**src/rtl/fetch_pkg.sv**
```systemverilog
// Shared definitions for the instruction fetch unit: default widths,
// the reset PC and the fetch FSM state encoding.
package fetch_pkg;

  localparam int          ADDR_W_DEF   = 16;
  localparam int          INSTR_W_DEF  = 16;
  localparam int unsigned RESET_PC_DEF = 0;

  typedef enum logic [1:0] {
    REQ   = 2'd0,
    HOLD  = 2'd1,
    FLUSH = 2'd2
  } fetch_state_e;

endpackage

```
**src/rtl/program_counter.sv**
```systemverilog
// Program counter register: a load (branch/redirect) takes priority
// over the modulo-2^ADDR_W increment; synchronous reset to RESET_PC.
module program_counter
  import fetch_pkg::*;
#(
  parameter int          ADDR_W   = ADDR_W_DEF,
  parameter int unsigned RESET_PC = RESET_PC_DEF
) (
  input  logic              clk,
  input  logic              rst,
  input  logic              load_en,
  input  logic [ADDR_W-1:0] load_val,
  input  logic              inc_en,
  output logic [ADDR_W-1:0] pc
);

  localparam logic [ADDR_W-1:0] RESET_VAL = ADDR_W'(RESET_PC);

  logic [ADDR_W-1:0] pc_q;
  logic [ADDR_W-1:0] pc_d;

  always_comb begin
    pc_d = pc_q;
    if (load_en) begin
      pc_d = load_val;
    end else if (inc_en) begin
      pc_d = pc_q + ADDR_W'(1);
    end
  end

  always_ff @(posedge clk) begin
    if (rst) begin
      pc_q <= RESET_VAL;
    end else begin
      pc_q <= pc_d;
    end
  end

  assign pc = pc_q;

endmodule

```
**src/rtl/instruction_fetch_unit.sv**
```systemverilog
// Instruction fetch: issues word reads over req/ack, buffers one instruction
// for decode over valid/ready, and squashes wrong-path fetches on redirects.
module instruction_fetch_unit
  import fetch_pkg::*;
#(
  parameter int          ADDR_W   = ADDR_W_DEF,
  parameter int          INSTR_W  = INSTR_W_DEF,
  parameter int unsigned RESET_PC = RESET_PC_DEF
) (
  input  logic               clk,
  input  logic               rst,
  output logic               mem_req,
  output logic [ADDR_W-1:0]  mem_addr,
  input  logic               mem_ack,
  input  logic [INSTR_W-1:0] mem_rdata,
  output logic [INSTR_W-1:0] instr_out,
  output logic [ADDR_W-1:0]  instr_pc,
  output logic               instr_valid,
  input  logic               instr_ready,
  input  logic               branch_taken,
  input  logic [ADDR_W-1:0]  branch_target
);

  fetch_state_e       state_q, state_d;
  logic [INSTR_W-1:0] instr_q, instr_d;
  logic [ADDR_W-1:0]  instr_pc_q, instr_pc_d;
  logic               redirect_pend_q, redirect_pend_d;
  logic [ADDR_W-1:0]  redirect_tgt_q, redirect_tgt_d;

  logic [ADDR_W-1:0]  pc;
  logic               pc_load;
  logic [ADDR_W-1:0]  pc_load_val;
  logic               pc_inc;
  logic               req_c;
  logic               valid_c;

  program_counter #(
    .ADDR_W   (ADDR_W),
    .RESET_PC (RESET_PC)
  ) u_pc (
    .clk      (clk),
    .rst      (rst),
    .load_en  (pc_load),
    .load_val (pc_load_val),
    .inc_en   (pc_inc),
    .pc       (pc)
  );

  always_comb begin
    state_d         = state_q;
    instr_d         = instr_q;
    instr_pc_d      = instr_pc_q;
    redirect_pend_d = redirect_pend_q;
    redirect_tgt_d  = redirect_tgt_q;
    pc_load         = 1'b0;
    pc_load_val     = branch_target;
    pc_inc          = 1'b0;
    req_c           = 1'b0;
    valid_c         = 1'b0;

    case (state_q)
      REQ: begin
        req_c = 1'b1;
        if (mem_ack) begin
          if (branch_taken) begin
            pc_load = 1'b1;
          end else begin
            instr_d    = mem_rdata;
            instr_pc_d = pc;
            pc_inc     = 1'b1;
            state_d    = HOLD;
          end
        end else if (branch_taken) begin
          // The read cannot be withdrawn, so park the target until it completes.
          redirect_pend_d = 1'b1;
          redirect_tgt_d  = branch_target;
          state_d         = FLUSH;
        end
      end

      FLUSH: begin
        req_c = 1'b1;
        if (branch_taken) begin
          redirect_tgt_d = branch_target;
        end
        if (mem_ack) begin
          // A redirect arriving with the ack is the most recent one and wins.
          pc_load         = redirect_pend_q | branch_taken;
          pc_load_val     = branch_taken ? branch_target : redirect_tgt_q;
          redirect_pend_d = 1'b0;
          state_d         = REQ;
        end
      end

      HOLD: begin
        valid_c = !branch_taken;
        if (branch_taken) begin
          pc_load = 1'b1;
          state_d = REQ;
        end else if (instr_ready) begin
          state_d = REQ;
        end
      end

      default: begin
        state_d = REQ;
      end
    endcase
  end

  always_ff @(posedge clk) begin
    if (rst) begin
      state_q         <= REQ;
      instr_q         <= '0;
      instr_pc_q      <= '0;
      redirect_pend_q <= 1'b0;
      redirect_tgt_q  <= '0;
    end else begin
      state_q         <= state_d;
      instr_q         <= instr_d;
      instr_pc_q      <= instr_pc_d;
      redirect_pend_q <= redirect_pend_d;
      redirect_tgt_q  <= redirect_tgt_d;
    end
  end

  // Handshake outputs are forced low during reset so an in-flight read is abandoned.
  assign mem_req     = req_c & !rst;
  assign mem_addr    = pc;
  assign instr_valid = valid_c & !rst;
  assign instr_out   = instr_q;
  assign instr_pc    = instr_pc_q;

endmodule

```
**config.mk**
```make
export PLATFORM = ihp-sg13g2
export DESIGN_NAME = instruction_fetch_unit
export DESIGN_NICKNAME = d
export VERILOG_FILES = /design/src/rtl/fetch_pkg.sv /design/src/rtl/program_counter.sv /design/src/rtl/instruction_fetch_unit.sv
export SDC_FILE = /design/constraint.sdc
export NUM_CORES = 1
export LEC_CHECK = 0
export BUFFER_PORTS_ARGS = -buffer_cell sg13g2_buf_2
export CORE_MARGIN = 25
export CORE_UTILIZATION = 40
export DETAILED_ROUTE_END_ITERATION = 10
export SLEW_MARGIN = 20
export SYNTH_ARGS = -nofsm -noshare
export SYNTH_HDL_FRONTEND = slang
export SYNTH_SLANG_ARGS = --single-unit
```
**constraint.sdc**
```tcl
create_clock -name clk -period 3.3 [get_ports clk]
set_clock_uncertainty 0.05 [all_clocks]
set_input_delay 0.165 -clock clk [delete_from_list [all_inputs] [get_ports clk]]
set_output_delay 0.165 -clock clk [all_outputs]
set_load 0.1 [all_outputs]
```
# == After elaboration in Yosys (flattened, before gate mapping) ==
# Cells that the tools add are included.
# totals
reg_bits,67
inputBits,37
out_inout_bits,50
wordCells,56
# op_classes
n_addsub,1
eq_ne,8
muxes,27
n_bitwise,4
n_reduce_logical,10
# op_table
cell,count
$mux 16,6
$pmux 16 s2,1
$add 16x1->16 const B,1
$mux 2,6
$mux 1,11
$ne 3x3->1 const B,3
$reduce_and 4->1,2
$ne 2x2->1 const B,3
$pmux 2 s3,1
$reduce_bool 2->1,2
$pmux 1 s3,1
$reduce_and 3->1,1
$and 1x1->1,2
$eq 2x1->1 const B,1
$eq 2x2->1 const B,1
$logic_not 1->1,2
$logic_not 2->1,1
$pmux 1 s2,1
$reduce_and 2->1,1
$reduce_or 2->1,1
$not 1->1,1
$or 1x1->1,1

# == Logic depth before layout (Yosys ltp) ==
# Gate-level depths: netlist of the first run.
# depth
depth_word,5
ltp_mapped,7

# == Cells and area by module ==
# Synthesis of the first run repeated with hierarchy kept, for this count alone.
# hier_totals
cells_unflattened,354
area_unflattened_um2,6624.4
# by_module_without_submodules
module,instances,cells_per_inst,area_each_um2,seq_area_each_um2
instruction_fetch_unit,1,250,4951.5,2498.4
program_counter,1,104,1672.9,783.8

# == Least setup slack after synthesis of the first run ==
# OpenSTA, ideal clock, no wires.
# synth_path
path_type,register -> register
from,reg u_pc.pc_q[1] (netlist: u_pc.pc[1])
to,reg u_pc.pc_q[13] (netlist: u_pc.pc[13])
setup_ns,0.124
arrival_ns,1.413
setup_slack_ns,1.713
stages_incl_launch_ff,7
cell_sequence,dfrbpq_1 -> nand4_1 -> nor4_2 -> buf_8 -> nand4_1 -> xor2_1 -> a21oi_1
# synth_via
elab_chain_cells,3
# synth_rtl
item,line,rtl
start: declaration,program_counter.sv:19,logic [ADDR_W-1:0] pc_q;
start signal: assignment,program_counter.sv:35,pc_q <= pc_d;
$add 16x1->16,program_counter.sv:27,pc_d = pc_q + ADDR_W'(1);
$mux 16,program_counter.sv:26,end else if (inc_en) begin
$mux 16,program_counter.sv:24,if (load_en) begin
# Every way passes these cells. The select of a mux whose other input is x is not followed.
# A chain may end at the register's enable or synchronous reset.

# == Final worst setup path of the first run ==
# layout_path
from,in mem_ack
to,reg instr_q[1] (netlist: instr_out[1])
# layout_via
elab_chain_cells,1
# layout_rtl
item,line,rtl
start: declaration,instruction_fetch_unit.sv:14,"input logic mem_ack,"
$reduce_and 3->1 (no line),--,
end signal: assignment,instruction_fetch_unit.sv:120,instr_q <= instr_d;
end: declaration,instruction_fetch_unit.sv:25,"logic [INSTR_W-1:0] instr_q, instr_d;"
# Every way passes these cells.

==> impl_summary.log, run 1 <==
[metrics] CP Max Fanout: 8
[metrics] number of unique standard cell types used by synthesis: 28
[metrics] total vias in the final route: 2,952
[metrics] Initial Util: 42.0%
[metrics] CTS-repair resized insts: 0
[metrics] Area growth, synth to finish: 38.4%
[metrics] share of Yosys cell area claimed by the top area cell type: 54.9%
[metrics] Worst setup SP type: input port
[metrics] I/O pin count: 87
[metrics] number of pins exceeding their max-slew limit in the final report: 0
[metrics] routed length on Metal4: 164 um
[metrics] DIE HEIGHT: 172 um
[metrics] core area: 14,200 um2
[metrics] most repeated library cell on the critical path: buf_1
[metrics] leading cell type by number of instances after synthesis: nand2_1
[metrics] utilization after layout: just under 60%
[metrics] post-DP HPWL: approximately 10 mm
[metrics] number of rows in the core area: 31
[metrics] Worst Path Required: 3460 ps
[metrics] top achievable clock speed: 678 MHz
[metrics] max capacitance violation total: 0
[metrics] total of flip-flops plus latches after synthesis: 67
[metrics] delay of the slowest cell on the worst path: 350 ps
[metrics] maximum level of the CTS H-tree: 4
[metrics] classification of the worst setup path: input port to flip-flop
[metrics] clock net sink count: 67
[metrics] PwrDens: 248 nW/um2
[metrics] share of the yosys chip area belonging to registers: 54.9%
[metrics] maximum number of pins on one net before global-route repair: 17
[metrics] number of search-and-repair iterations in the first detailed-routing pass: 4
[metrics] via count of the first global-routing pass: ~3,000
[metrics] clock latency of the later-clocked register in the worst-skew pair: 330 ps
[metrics] TritonCTS clock tree: built
[metrics] final setup TNS: 0 ps
[metrics] fraction of layout cells with a size suffix above 1: 18.0%
[metrics] number of antenna violations at the first check in global routing: 0
[metrics] cell total after placement: slightly above 500
[metrics] ant diodes: 0
[metrics] CP max stage cell: dlygate4sd3_1
[metrics] crit path DAT: around 1600 ps
[metrics] relative slew slack: 84.8%
[metrics] Final setup violation count: 0
[metrics] Post-synth top cells: nand2_1, dfrbpq_1, a21oi_1
[metrics] endpoint class of the critical path: flip-flop
[metrics] Final Hold Fails: 0
[metrics] number of max-fanout violations in the final report: 1
[metrics] CTS Root Buffer Type: buf_4
[metrics] number of antenna-violating nets in the routed design: 0
[metrics] RSZ-0062 raised after global routing: false
[metrics] GRT overflow: 0
[metrics] DRC violation total after the first TritonRoute iteration: between 100 and 150
[metrics] YS warnings: 1
[metrics] crit-path leading delay family: buffers and inverters
[metrics] crit share post-route: 44.7%
[metrics] mean instance size in the synthesized netlist: 16.6 um2
[metrics] cell types occupying the most area after synthesis: dfrbpq_1, nand2_1, a21oi_1
[metrics] total routed wirelength: 13.1 mm
[metrics] clock transition at the register clock pins on the worst setup and hold paths after CTS: 30 ps
[metrics] setup slack at placement: approximately 1800 ps
[metrics] Cell Chain, Critical Path: dlygate4sd3_1 -> buf_2 -> nor2b_1 -> nand2_1 -> buf_1 -> buf_1 -> buf_1 -> nand2_1 -> a21oi_1
[metrics] net total in the final layout: between 600 and 700
[metrics] most used flip-flop cell after synthesis: dfrbpq_1
[metrics] full die area: 29,700 um2
[metrics] number of buffers inserted by port buffering: 86
[metrics] Metal2 WL: slightly above 7 mm
[metrics] number of instances in the synthesized netlist: 360
[metrics] sum of Metal3 wire segment lengths after detailed routing: roughly 5.7 mm
[metrics] Hold Path Class: input port to flip-flop
[metrics] global-route wire length before repair: between 15 and 20 mm
[metrics] total routing resource utilization after global routing: 6.06%
[metrics] failing checks: fanout limit
[metrics] number of design rule violations left after detail routing: 0
[metrics] count of placed standard cells in the final layout, fillers left out: 582
[metrics] die span in x: 172 um
[metrics] mapped cell area: between 5000 and 6000 um2
[metrics] inserted tap cell count: 0
[metrics] Final Worst Setup Slack: between 1500 and 2000 ps
[metrics] final critical delay including setup and external delays: ~1500 ps
[metrics] clock buffer count from CTS: 17
[metrics] average wire per cell in the routed design: 22.4 um
[metrics] cell type contributing the most total cell area after synthesis: dfrbpq_1
[metrics] transition time at the pin with the least slew margin: 380 ps
[metrics] clock buffer depth: 2
[metrics] Buf+Inv Stages, Crit Path: 5
[metrics] routability congestion estimate from global placement: 0.489
[metrics] detail-routed via count per cell: 5.07
[metrics] largest vdd supply drop: approximately 6.5 mV
[metrics] status: complete, but fails checks
[metrics] tightest hold margin: 136 ps
[metrics] static leakage: 0.417 uW
## stage by stage
stage / power (uW) / area, um2
6_report: 2060 / 8280
5_1_grt: 2130 / 8280
4_1_cts: 2070 / 8280
3_5_place_dp: 1430 / 7240
3_3_place_gp: 1430 / 7240
2_1_floorplan: 1360 / 6460
## worst reg2reg max path, stage delays in order (launching register included)
cell	delay [ps]
dfrbpq_1	220
nand4_1	220
nor4_2	300
buf_1	190
nand4_1	150
xor2_1	130
a21oi_1	80
## state kept, by name (all words and copies together), names as in the netlist
| signal | count |
|---|---|
| instr_out | 16 |
| state_q | 2 |
| instr_pc | 16 |
| redirect_tgt_q | 16 |
| redirect_pend_q | 1 |
| u_pc.pc | 16 |
## per-layer routing
layer | GRT usage (%) | vias up | part of all wire (%)
Metal2 | 15.4 | 1294 | 55
Metal5 | 0 | - | 0
Metal3 | 9.49 | 28 | 43
Metal1 | - | 1630 | -
Metal4 | 0 | 0 | 1.3
## cells by family after synthesis
| kind of cell | after synthesis | synth area share, % |
|---|---|---|
| flip-flops | 67 | 54.9 |
| XOR/XNOR | 12 | 2.91 |
| multiplexers | 16 | 4.85 |
| other | 1 | 0.121 |
| AND/OR/NAND/NOR | 159 | 21.7 |
| buffers and inverters | 28 | 3.82 |
| AO/OA/AOI/OAI | 77 | 11.7 |
## timing repair
item	in CTS	in global routing
setup buffers	0	0
hold buffers	35	0
hold endpoints to repair	34	0
## area by class of cell
| class | count | area (um2) |
|---|---|---|
| clock buffer | 17 | 392 |
| clock inverter | 13 | 70.8 |
| fill | 786 | 5950 |
| inverter | 4 | 21.8 |
| multi-input combinational | 264 | 2460 |
| sequential | 67 | 3280 |
| tie | 67 | 486 |
| timing repair buffer | 150 | 1560 |
## path summary, 6_finish.rpt
path                                            startpoint                           end  slack [ps]  cells past startpoint
worst max-delay path                               mem_ack     instr_out[1]$_SDFFE_PP0P_        1820                      9
worst min-delay path                          branch_taken  redirect_pend_q$_SDFFE_PP0P_         140                      4
worst max register to register     u_pc.pc[2]$_SDFFE_PP0P_      u_pc.pc[13]$_SDFFE_PP0P_        1840                      6
worst min register to register  instr_out[12]$_SDFFE_PP0P_    instr_out[12]$_SDFFE_PP0P_         240                      2
## power breakdown
group          internal (uW)  switching, uW
clock network            376            235
registers               1150           22.3
logic                   84.6            187
total                   1610            444
## cell usage in the layout, fill, tap and decap left out, types with 4 or more instances in the layout
| cell type | n |
|---|---|
| buf_2 | 86 |
| dfrbpq_1 | 67 |
| dlygate4sd3_1 | 35 |
| nand3_1 | 8 |
| nor4_1 | 4 |
| xnor2_1 | 6 |
| a21oi_1 | 65 |
| tiehi | 67 |
| nand4_1 | 4 |
| xor2_1 | 6 |
| mux2_1 | 16 |
| nand2_1 | 101 |
| o21ai_1 | 12 |
| inv_1 | 17 |
| buf_1 | 29 |
| buf_8 | 16 |
| and2_1 | 6 |
| nor3_1 | 6 |
| nor2_1 | 14 |
No activity file was read; power rests on OpenSTA's default activity.
==> inputs of run 2 (changes only) <==
==> constraint.sdc (replaced) <==
create_clock -name clk -period 1.4 [get_ports clk]
set_clock_uncertainty 0.05 [all_clocks]
set_input_delay 0.07 -clock clk [delete_from_list [all_inputs] [get_ports clk]]
set_output_delay 0.07 -clock clk [all_outputs]
set_load 0.1 [all_outputs]
==> run 2 against run 1 <==
The run still ends with fanout limit unresolved. Core utilization up 1.0 points. Design area up 1.8%. Setup slack worse by 1700 ps. Sequential share of layout area down 0.51 points. Non-clock buffer count up 12. Final cell count up 2.1%. First-iteration DRC count down 3.6%. Critical endpoint is now redirect_tgt_q[5]$_SDFFE_PP0P_.
==> impl_summary.log, run 2 (synthesis results as in run 1) <==
[metrics] relative slew slack: 89.0% (+4.2 points)
[metrics] clock buffer count from CTS: 17 (unchanged)
[metrics] CP max stage cell: dlygate4sd3_1
[metrics] maximum level of the CTS H-tree: 4 (unchanged)
[metrics] total routed wirelength: 13.6 mm (+4.0%)
[metrics] number of antenna violations at the first check in global routing: 0 (unchanged)
[metrics] Final setup violation count: 0 (unchanged)
[metrics] CP Max Fanout: 8 (unchanged)
[metrics] clock buffer depth: 2 (unchanged)
[metrics] tightest hold margin: 30.4 ps (-105 ps)
[metrics] number of max-fanout violations in the final report: 1 (unchanged)
[metrics] Buf+Inv Stages, Crit Path: 3 (-2)
[metrics] post-DP HPWL: 10.5 mm (+2.6%)
[metrics] utilization after layout: 59.2% (+1.0 points)
[metrics] setup slack at placement: 113 ps (-1720 ps)
[metrics] I/O pin count: 87 (unchanged)
[metrics] clock transition at the register clock pins on the worst setup and hold paths after CTS: 30 ps (about the same)
[metrics] PwrDens: 578 nW/um2 (+130%)
[metrics] Final Hold Fails: 0 (unchanged)
[metrics] top achievable clock speed: 767 MHz
[metrics] detail-routed via count per cell: 5.08 (+0.10%)
[metrics] endpoint class of the critical path: flip-flop
[metrics] full die area: 29,700 um2 (unchanged)
[metrics] core area: 14,200 um2 (unchanged)
[metrics] number of pins exceeding their max-slew limit in the final report: 0 (unchanged)
[metrics] global-route wire length before repair: 21.0 mm (+6.7%)
[metrics] number of antenna-violating nets in the routed design: 0 (unchanged)
[metrics] Final Worst Setup Slack: 95.7 ps (-1730 ps)
[metrics] GRT overflow: 0 (unchanged)
[metrics] status: complete, but fails checks
[metrics] average wire per cell in the routed design: 22.8 um (+1.9%)
[metrics] RSZ-0062 raised after global routing: true
[metrics] inserted tap cell count: 0 (unchanged)
[metrics] classification of the worst setup path: flip-flop to flip-flop
[metrics] fraction of layout cells with a size suffix above 1: 20.5% (+2.5 points)
[metrics] failing checks: fanout limit
[metrics] Worst Path Required: 1570 ps (-1890 ps)
[metrics] total vias in the final route: 3,016 (+2.2%)
[metrics] total routing resource utilization after global routing: 6.44% (+0.37 points)
[metrics] ant diodes: 0 (unchanged)
[metrics] TritonCTS clock tree: built
[metrics] final critical delay including setup and external delays: 1300 ps
[metrics] routability congestion estimate from global placement: 0.495 (+1.3%)
[metrics] number of search-and-repair iterations in the first detailed-routing pass: 4 (unchanged)
[metrics] max capacitance violation total: 0 (unchanged)
[metrics] largest vdd supply drop: 8.57 mV (+32%)
[metrics] number of design rule violations left after detail routing: 0 (unchanged)
[metrics] Pwr Total: 4870 uW (+140%)
[metrics] die span in x: 172 um (unchanged)
[metrics] leading cell type in the layout, fill and taps excluded: nand2_1
[metrics] static leakage: 0.406 uW (-2.5%)
[metrics] crit-path leading delay family: buffers and inverters
[metrics] clock net sink count: 67 (unchanged)
[metrics] delay of the slowest cell on the worst path: 380 ps (+30 ps)
[metrics] most frequent cells in the layout: nand2_1, buf_2, tiehi
[metrics] DRC violation total after the first TritonRoute iteration: 133 (-3.6%)
[metrics] CTS Root Buffer Type: buf_4
[metrics] clock latency of the later-clocked register in the worst-skew pair: 330 ps (about the same)
[metrics] Initial Util: 42.0% (unchanged)
[metrics] number of buffers inserted by port buffering: 86 (unchanged)
[metrics] Worst setup SP type: flip-flop
[metrics] Cell Chain, Critical Path: inv_1 -> and3_2 -> buf_2 -> nand2_1 -> a21oi_1 -> dlygate4sd3_1
[metrics] number of rows in the core area: 31 (unchanged)
[metrics] transition time at the pin with the least slew margin: 275 ps (-105 ps)
[metrics] net total in the final layout: 620 (+2.0%)
[metrics] maximum number of pins on one net before global-route repair: 17 (unchanged)
[metrics] crit share post-route: 93.2%
[metrics] crit path DAT: 1470 ps (-170 ps)
[metrics] DIE HEIGHT: 172 um (unchanged)
[metrics] Area growth, synth to finish: 40.8%
[metrics] Hold Path Class: input port to flip-flop
[metrics] via count of the first global-routing pass: 3,140 (+4.9%)
run 2: cell count changes in the layout (fill, tap and decap cells not counted), moves of 4 or more:
cell,before,now
buf_1,29,33
dfrbpq_2,0,8
dfrbpq_1,67,59
buf_2,86,92
run 2: repair_timing:
action | 4_1_cts | 5_1_grt
gates resized for setup | 0 | 5
endpoints found under the setup margin | 0 | 12
setup buffers | 0 | 0
hold endpoints to repair | 40 | 0
hold buffers | 36 | 0
run 2: tightest hold or removal path: cells and delay by family:
| kind | cells | cell delay, ps |
|---|---|---|
| compound gates | 1 | 50 |
| simple gates | 2 | 160 |
| buf+inv | 1 | 90 |
run 2: worst paths after layout:
kind	from	to	slack, ps	cells after the start
worst min register to register	instr_pc[12]$_SDFFE_PP0P_	instr_pc[12]$_SDFFE_PP0P_	250	2
worst max-delay path	state_q[0]$_SDFFE_PP0P_	redirect_tgt_q[5]$_SDFFE_PP0P_	100	6
worst max register to register	state_q[0]$_SDFFE_PP0P_	redirect_tgt_q[5]$_SDFFE_PP0P_	100	6
worst min-delay path	branch_taken	redirect_tgt_q[3]$_SDFFE_PP0P_	30	4
run 2: routing by layer:
layer   wire, um  vias to the layer above  global-route usage [%]
Metal5         0                        -                       0
Metal4        71                        0                       0
Metal3      5920                       22                    10.0
Metal2      7580                     1339                    16.4
Metal1         -                     1655                       -
run 2: area by class of cell:
type,count,area [um2]
clock buffers,17,392
clock inverters,13,70.8
fillers,804,5810
inverters,4,21.8
multi-input cells,264,2470
flip-flops and latches,67,3300
tie cells,67,486
repair buffers,162,1690
run 2: through the flow:
step | TNS [ps] | area (um2) | std cells
global route | -35.5 | 8420 | 594
finish | 0 | 8420 | 594
global placement | 0 | 7360 | 528
CTS | 0 | 8420 | 594
floorplan | 0 | 6480 | 426
detailed placement | 0 | 7360 | 528
run 2: where the power goes:
| group | switching, uW | total, uW | internal (uW) |
|---|---|---|---|
| Clock | 553 | 1440 | 888 |
| Sequential | 53.7 | 2770 | 2720 |
| Combinational | 447 | 656 | 209 |
==> inputs of run 3 (changes only) <==
--- a/config.mk
+++ b/config.mk
@@ -7,9 +7,11 @@
 export LEC_CHECK = 0
 export BUFFER_PORTS_ARGS = -buffer_cell sg13g2_buf_2
 export CORE_MARGIN = 25
-export CORE_UTILIZATION = 40
+export CORE_UTILIZATION = 55
 export DETAILED_ROUTE_END_ITERATION = 10
+export PLACE_DENSITY = 0.82
 export SLEW_MARGIN = 20
 export SYNTH_ARGS = -nofsm -noshare
 export SYNTH_HDL_FRONTEND = slang
+export SYNTH_HIERARCHICAL = 1
 export SYNTH_SLANG_ARGS = --single-unit
==> run 3 against run 2 <==
The flow still finishes with violations (fanout limit). Largest power group unchanged. Largest cell class unchanged. Critical path depth increased by 1. Non-clock buffer count up 9. First-iteration DRC count grew 21%. Maximum frequency decreased by 4.7%. Design area up 8.5%. Clock power is essentially flat. Sequential cell count is the same. Register-to-register slack worse by 60 ps. Hold slack improved by 230 ps.
==> impl_summary.log, run 3 <==
[metrics] status: complete, but fails checks
[metrics] failing checks: fanout limit
[metrics] net total in the final layout: 622 (+0.32%)
[metrics] number of instances in the synthesized netlist: 354 (-1.7%)
[metrics] worst r2r dst: u_pc/pc[5]$_SDFFE_PP0P_
[metrics] clock latency of the later-clocked register in the worst-skew pair: 330 ps (about the same)
[metrics] clock buffer depth: 2 (unchanged)
[metrics] tightest hold margin: 265 ps (+234 ps)
[metrics] relative slew slack: 91.0% (+2.0 points)
[metrics] most used flip-flop cell after synthesis: dfrbpq_1
[metrics] detail-routed via count per cell: 5.10 (+0.48%)
[metrics] total of fill cells in the finished design: 465 (-42%)
[metrics] largest vdd supply drop: 14.2 mV (+66%)
[metrics] transition time at the pin with the least slew margin: 226 ps (-49.1 ps)
[metrics] R2R cell count: 7 (+1)
[metrics] clock net sink count: 67 (unchanged)
[metrics] Area growth, synth to finish: 37.9%
[metrics] full die area: 25,500 um2 (-14%)
[metrics] CP Max Fanout: 8 (unchanged)
[metrics] top achievable clock speed: 731 MHz (-4.7%)
[metrics] average wire per cell in the routed design: 23.0 um (+0.51%)
[metrics] number of logic stages on the critical path including buffering: 7 (+1)
[metrics] total routing resource utilization after global routing: 7.33% (+0.89 points)
[metrics] number of pins exceeding their max-slew limit in the final report: 0 (unchanged)
[metrics] inserted tap cell count: 0 (unchanged)
[metrics] classification of the worst setup path: flip-flop to flip-flop
[metrics] leading cell type by number of instances after synthesis: nor2b_1
[metrics] clock transition at the register clock pins on the worst setup and hold paths after CTS: 30 ps (about the same)
[metrics] core area: 11,500 um2 (-19%)
[metrics] Buf+Inv Stages, Crit Path: 1 (-2)
[metrics] number of max-fanout violations in the final report: 1 (unchanged)
[metrics] leading cell type in the layout, fill and taps excluded: nor2b_1
[metrics] CTS Root Buffer Type: buf_4
[metrics] via count of the first global-routing pass: 3,311 (+5.4%)
[metrics] DRC violation total after the first TritonRoute iteration: 161 (+21%)
[metrics] maximum number of pins on one net before global-route repair: 17 (unchanged)
[metrics] Cell Chain, Critical Path: nand2b_2 -> nor3_2 -> buf_4 -> and4_2 -> nand3_1 -> xor2_1 -> a21oi_1
[metrics] utilization after layout: 79.2% (+20 points)
[metrics] die span in x: 160 um (-7.3%)
[metrics] launching element of the worst setup path: state_q[0]$_SDFFE_PP0P_
[metrics] number of rows in the core area: 28 (-9.7%)
[metrics] number of antenna-violating nets in the routed design: 0 (unchanged)
[metrics] share of Yosys cell area claimed by the top area cell type: 49.5% (-5.3 points)
[metrics] endpoint class of the critical path: flip-flop
[metrics] crit-path leading delay family: simple AND/OR/NAND/NOR gates
[metrics] Hold Path Class: flip-flop to flip-flop
[metrics] cell area after placement: 8000 um2 (+8.6%)
[metrics] CP max stage cell: and4_2
[metrics] Worst Path Required: 1540 ps (-30 ps)
[metrics] maximum level of the CTS H-tree: 4 (unchanged)
[metrics] worst reg2reg path startpoint: state_q[0]$_SDFFE_PP0P_
[metrics] max capacitance violation total: 0 (unchanged)
[metrics] post-route cell area: 9140 um2 (+8.5%)
[metrics] routability congestion estimate from global placement: 0.522 (+5.4%)
[metrics] PwrDens: 548 nW/um2 (-5.2%)
[metrics] crit path DAT: 1510 ps (+40 ps)
[metrics] crit share post-route: 97.8% (+4.6 points)
[metrics] Worst setup SP type: flip-flop
[metrics] I/O pin count: 87 (unchanged)
[metrics] number of design rule violations left after detail routing: 0 (unchanged)
[metrics] Initial Util: 57.4% (+15 points)
[metrics] cell type contributing the most total cell area after synthesis: dfrbpq_1
[metrics] delay of the slowest cell on the worst path: 230 ps (-150 ps)
[metrics] global-route wire length before repair: 21.4 mm (+2.2%)
[metrics] static leakage: 0.219 uW (-46%)
[metrics] ant diodes: 0 (unchanged)
[metrics] Critical Path Sink: u_pc/pc[5]$_SDFFE_PP0P_
[metrics] GRT overflow: 0 (unchanged)
[metrics] cell types occupying the most area after synthesis: dfrbpq_1, mux2_1, nor2b_1
[metrics] YS warnings: 4 (+3)
[metrics] total routed wirelength: 13.7 mm (+1.2%)
[metrics] number of search-and-repair iterations in the first detailed-routing pass: 4 (unchanged)
[metrics] RSZ-0062 raised after global routing: true
[metrics] most frequent cells in the layout: nor2b_1, buf_2, tiehi
[metrics] Final Hold Fails: 0 (unchanged)
[metrics] total of flip-flops plus latches after synthesis: 67 (unchanged)
[metrics] number of buffers inserted by port buffering: 86 (unchanged)
[metrics] Post-synth top cells: nor2b_1, dfrbpq_1, mux2_1
[metrics] Final setup violation count: 0 (unchanged)
[metrics] final critical delay including setup and external delays: 1370 ps (+64.4 ps)
[metrics] post-DP HPWL: 10.3 mm (-1.5%)
[metrics] fraction of layout cells with a size suffix above 1: 21.6% (+1.0 points)
[metrics] mean instance size in the synthesized netlist: 18.7 um2 (+13%)
[metrics] r2r setup slk: 30 ps (-60 ps)
[metrics] DIE HEIGHT: 160 um (-7.3%)
[metrics] mapped cell area: 6620 um2 (+11%)
[metrics] clock buffer count from CTS: 17 (unchanged)
[metrics] TritonCTS clock tree: built
[metrics] number of unique standard cell types used by synthesis: 31 (+11%)
[metrics] share of the yosys chip area belonging to registers: 49.5% (-5.3 points)
[metrics] number of antenna violations at the first check in global routing: 0 (unchanged)
[metrics] total vias in the final route: 3,051 (+1.2%)
## run 3: cell types whose count changed after synthesis, sizes merged, moves of 9 or more
| cell | previous run | this run |
|---|---|---|
| mux2 | 16 | 64 |
| nand2 | 101 | 9 |
| nor2 | 14 | 5 |
| a21oi | 65 | 16 |
| nor2b | 3 | 96 |
## run 3: where the power goes
part	internal [uW]	total (uW)	switching [uW]
registers	2720	2770	53.0
logic	308	766	458
clock network	904	1470	566
## run 3: worst min path at each step
stage	from	endpoint	slack (ps)	depth (start not counted)
after global routing	redirect_pend_q$_SDFFE_PP0P_	redirect_pend_q$_SDFFE_PP0P_	300	2
final	redirect_pend_q$_SDFFE_PP0P_	redirect_pend_q$_SDFFE_PP0P_	260	2
after detailed placement	instr_ready	state_q[0]$_SDFFE_PP0P_	240	3
after floorplan	rst	u_pc/pc[0]$_SDFFE_PP0P_	70	1
after global placement	instr_ready	state_q[0]$_SDFFE_PP0P_	230	3
after CTS	redirect_pend_q$_SDFFE_PP0P_	redirect_pend_q$_SDFFE_PP0P_	260	2
## run 3: cell families (layout without fill, tap and decap cells)
logic type	after synthesis	after routing	synth area share, %
mux	64	64	17.6
simple gates	141	141	19.9
flops	67	67	49.5
xor+xnor	15	15	3.29
compound gates	33	33	4.66
buf+inv	32	211	4.74
other cells	2	67	0.219
## run 3: layout make-up
type | count | area, um2 | area share, %
flip-flops and latches | 67 | 3280 | 35.9
multi-input cells | 253 | 3050 | 33.4
repair buffers | 171 | 1800 | 19.7
tie cells | 67 | 486 | 5.32
clock buffers | 19 | 406 | 4.45
clock inverters | 13 | 70.8 | 0.775
inverters | 8 | 43.5 | 0.477
## run 3: stage by stage
step	power [uW]	worst slack, ps	instances	TNS [ps]
after floorplan	3320	-142	419	-1060
final	5010	31.2	598	0
after CTS	5020	25.4	598	0
after global placement	3470	89.9	524	0
after detailed placement	3490	36.2	528	0
after global routing	5170	-15.8	598	-16.6
## run 3: routing by layer
metal / global-route usage (%) / vias to the layer above / routed length [um]
Metal4: 0.348 / 0 / 410
Metal5: 0 / - / 0
Metal2: 18.7 / 1349 / 7580
Metal3: 11.1 / 50 / 5750
Metal1: - / 1652 / -
## run 3: repair_timing
action / 4_1_cts / 5_1_grt
hold endpoints to repair: 39 / 0
setup endpoints to repair: 0 / 31
gates resized for setup: 0 / 8
hold buffers: 38 / 0
setup buffers: 0 / 0
## run 3: worst reg2reg max path, stage by stage, from the launching register on
cell	delay, ps
dfrbpq_2	180
nand2b_2	130
nor3_2	120
buf_4	150
and4_2	230
nand3_1	130
xor2_1	130
a21oi_1	110
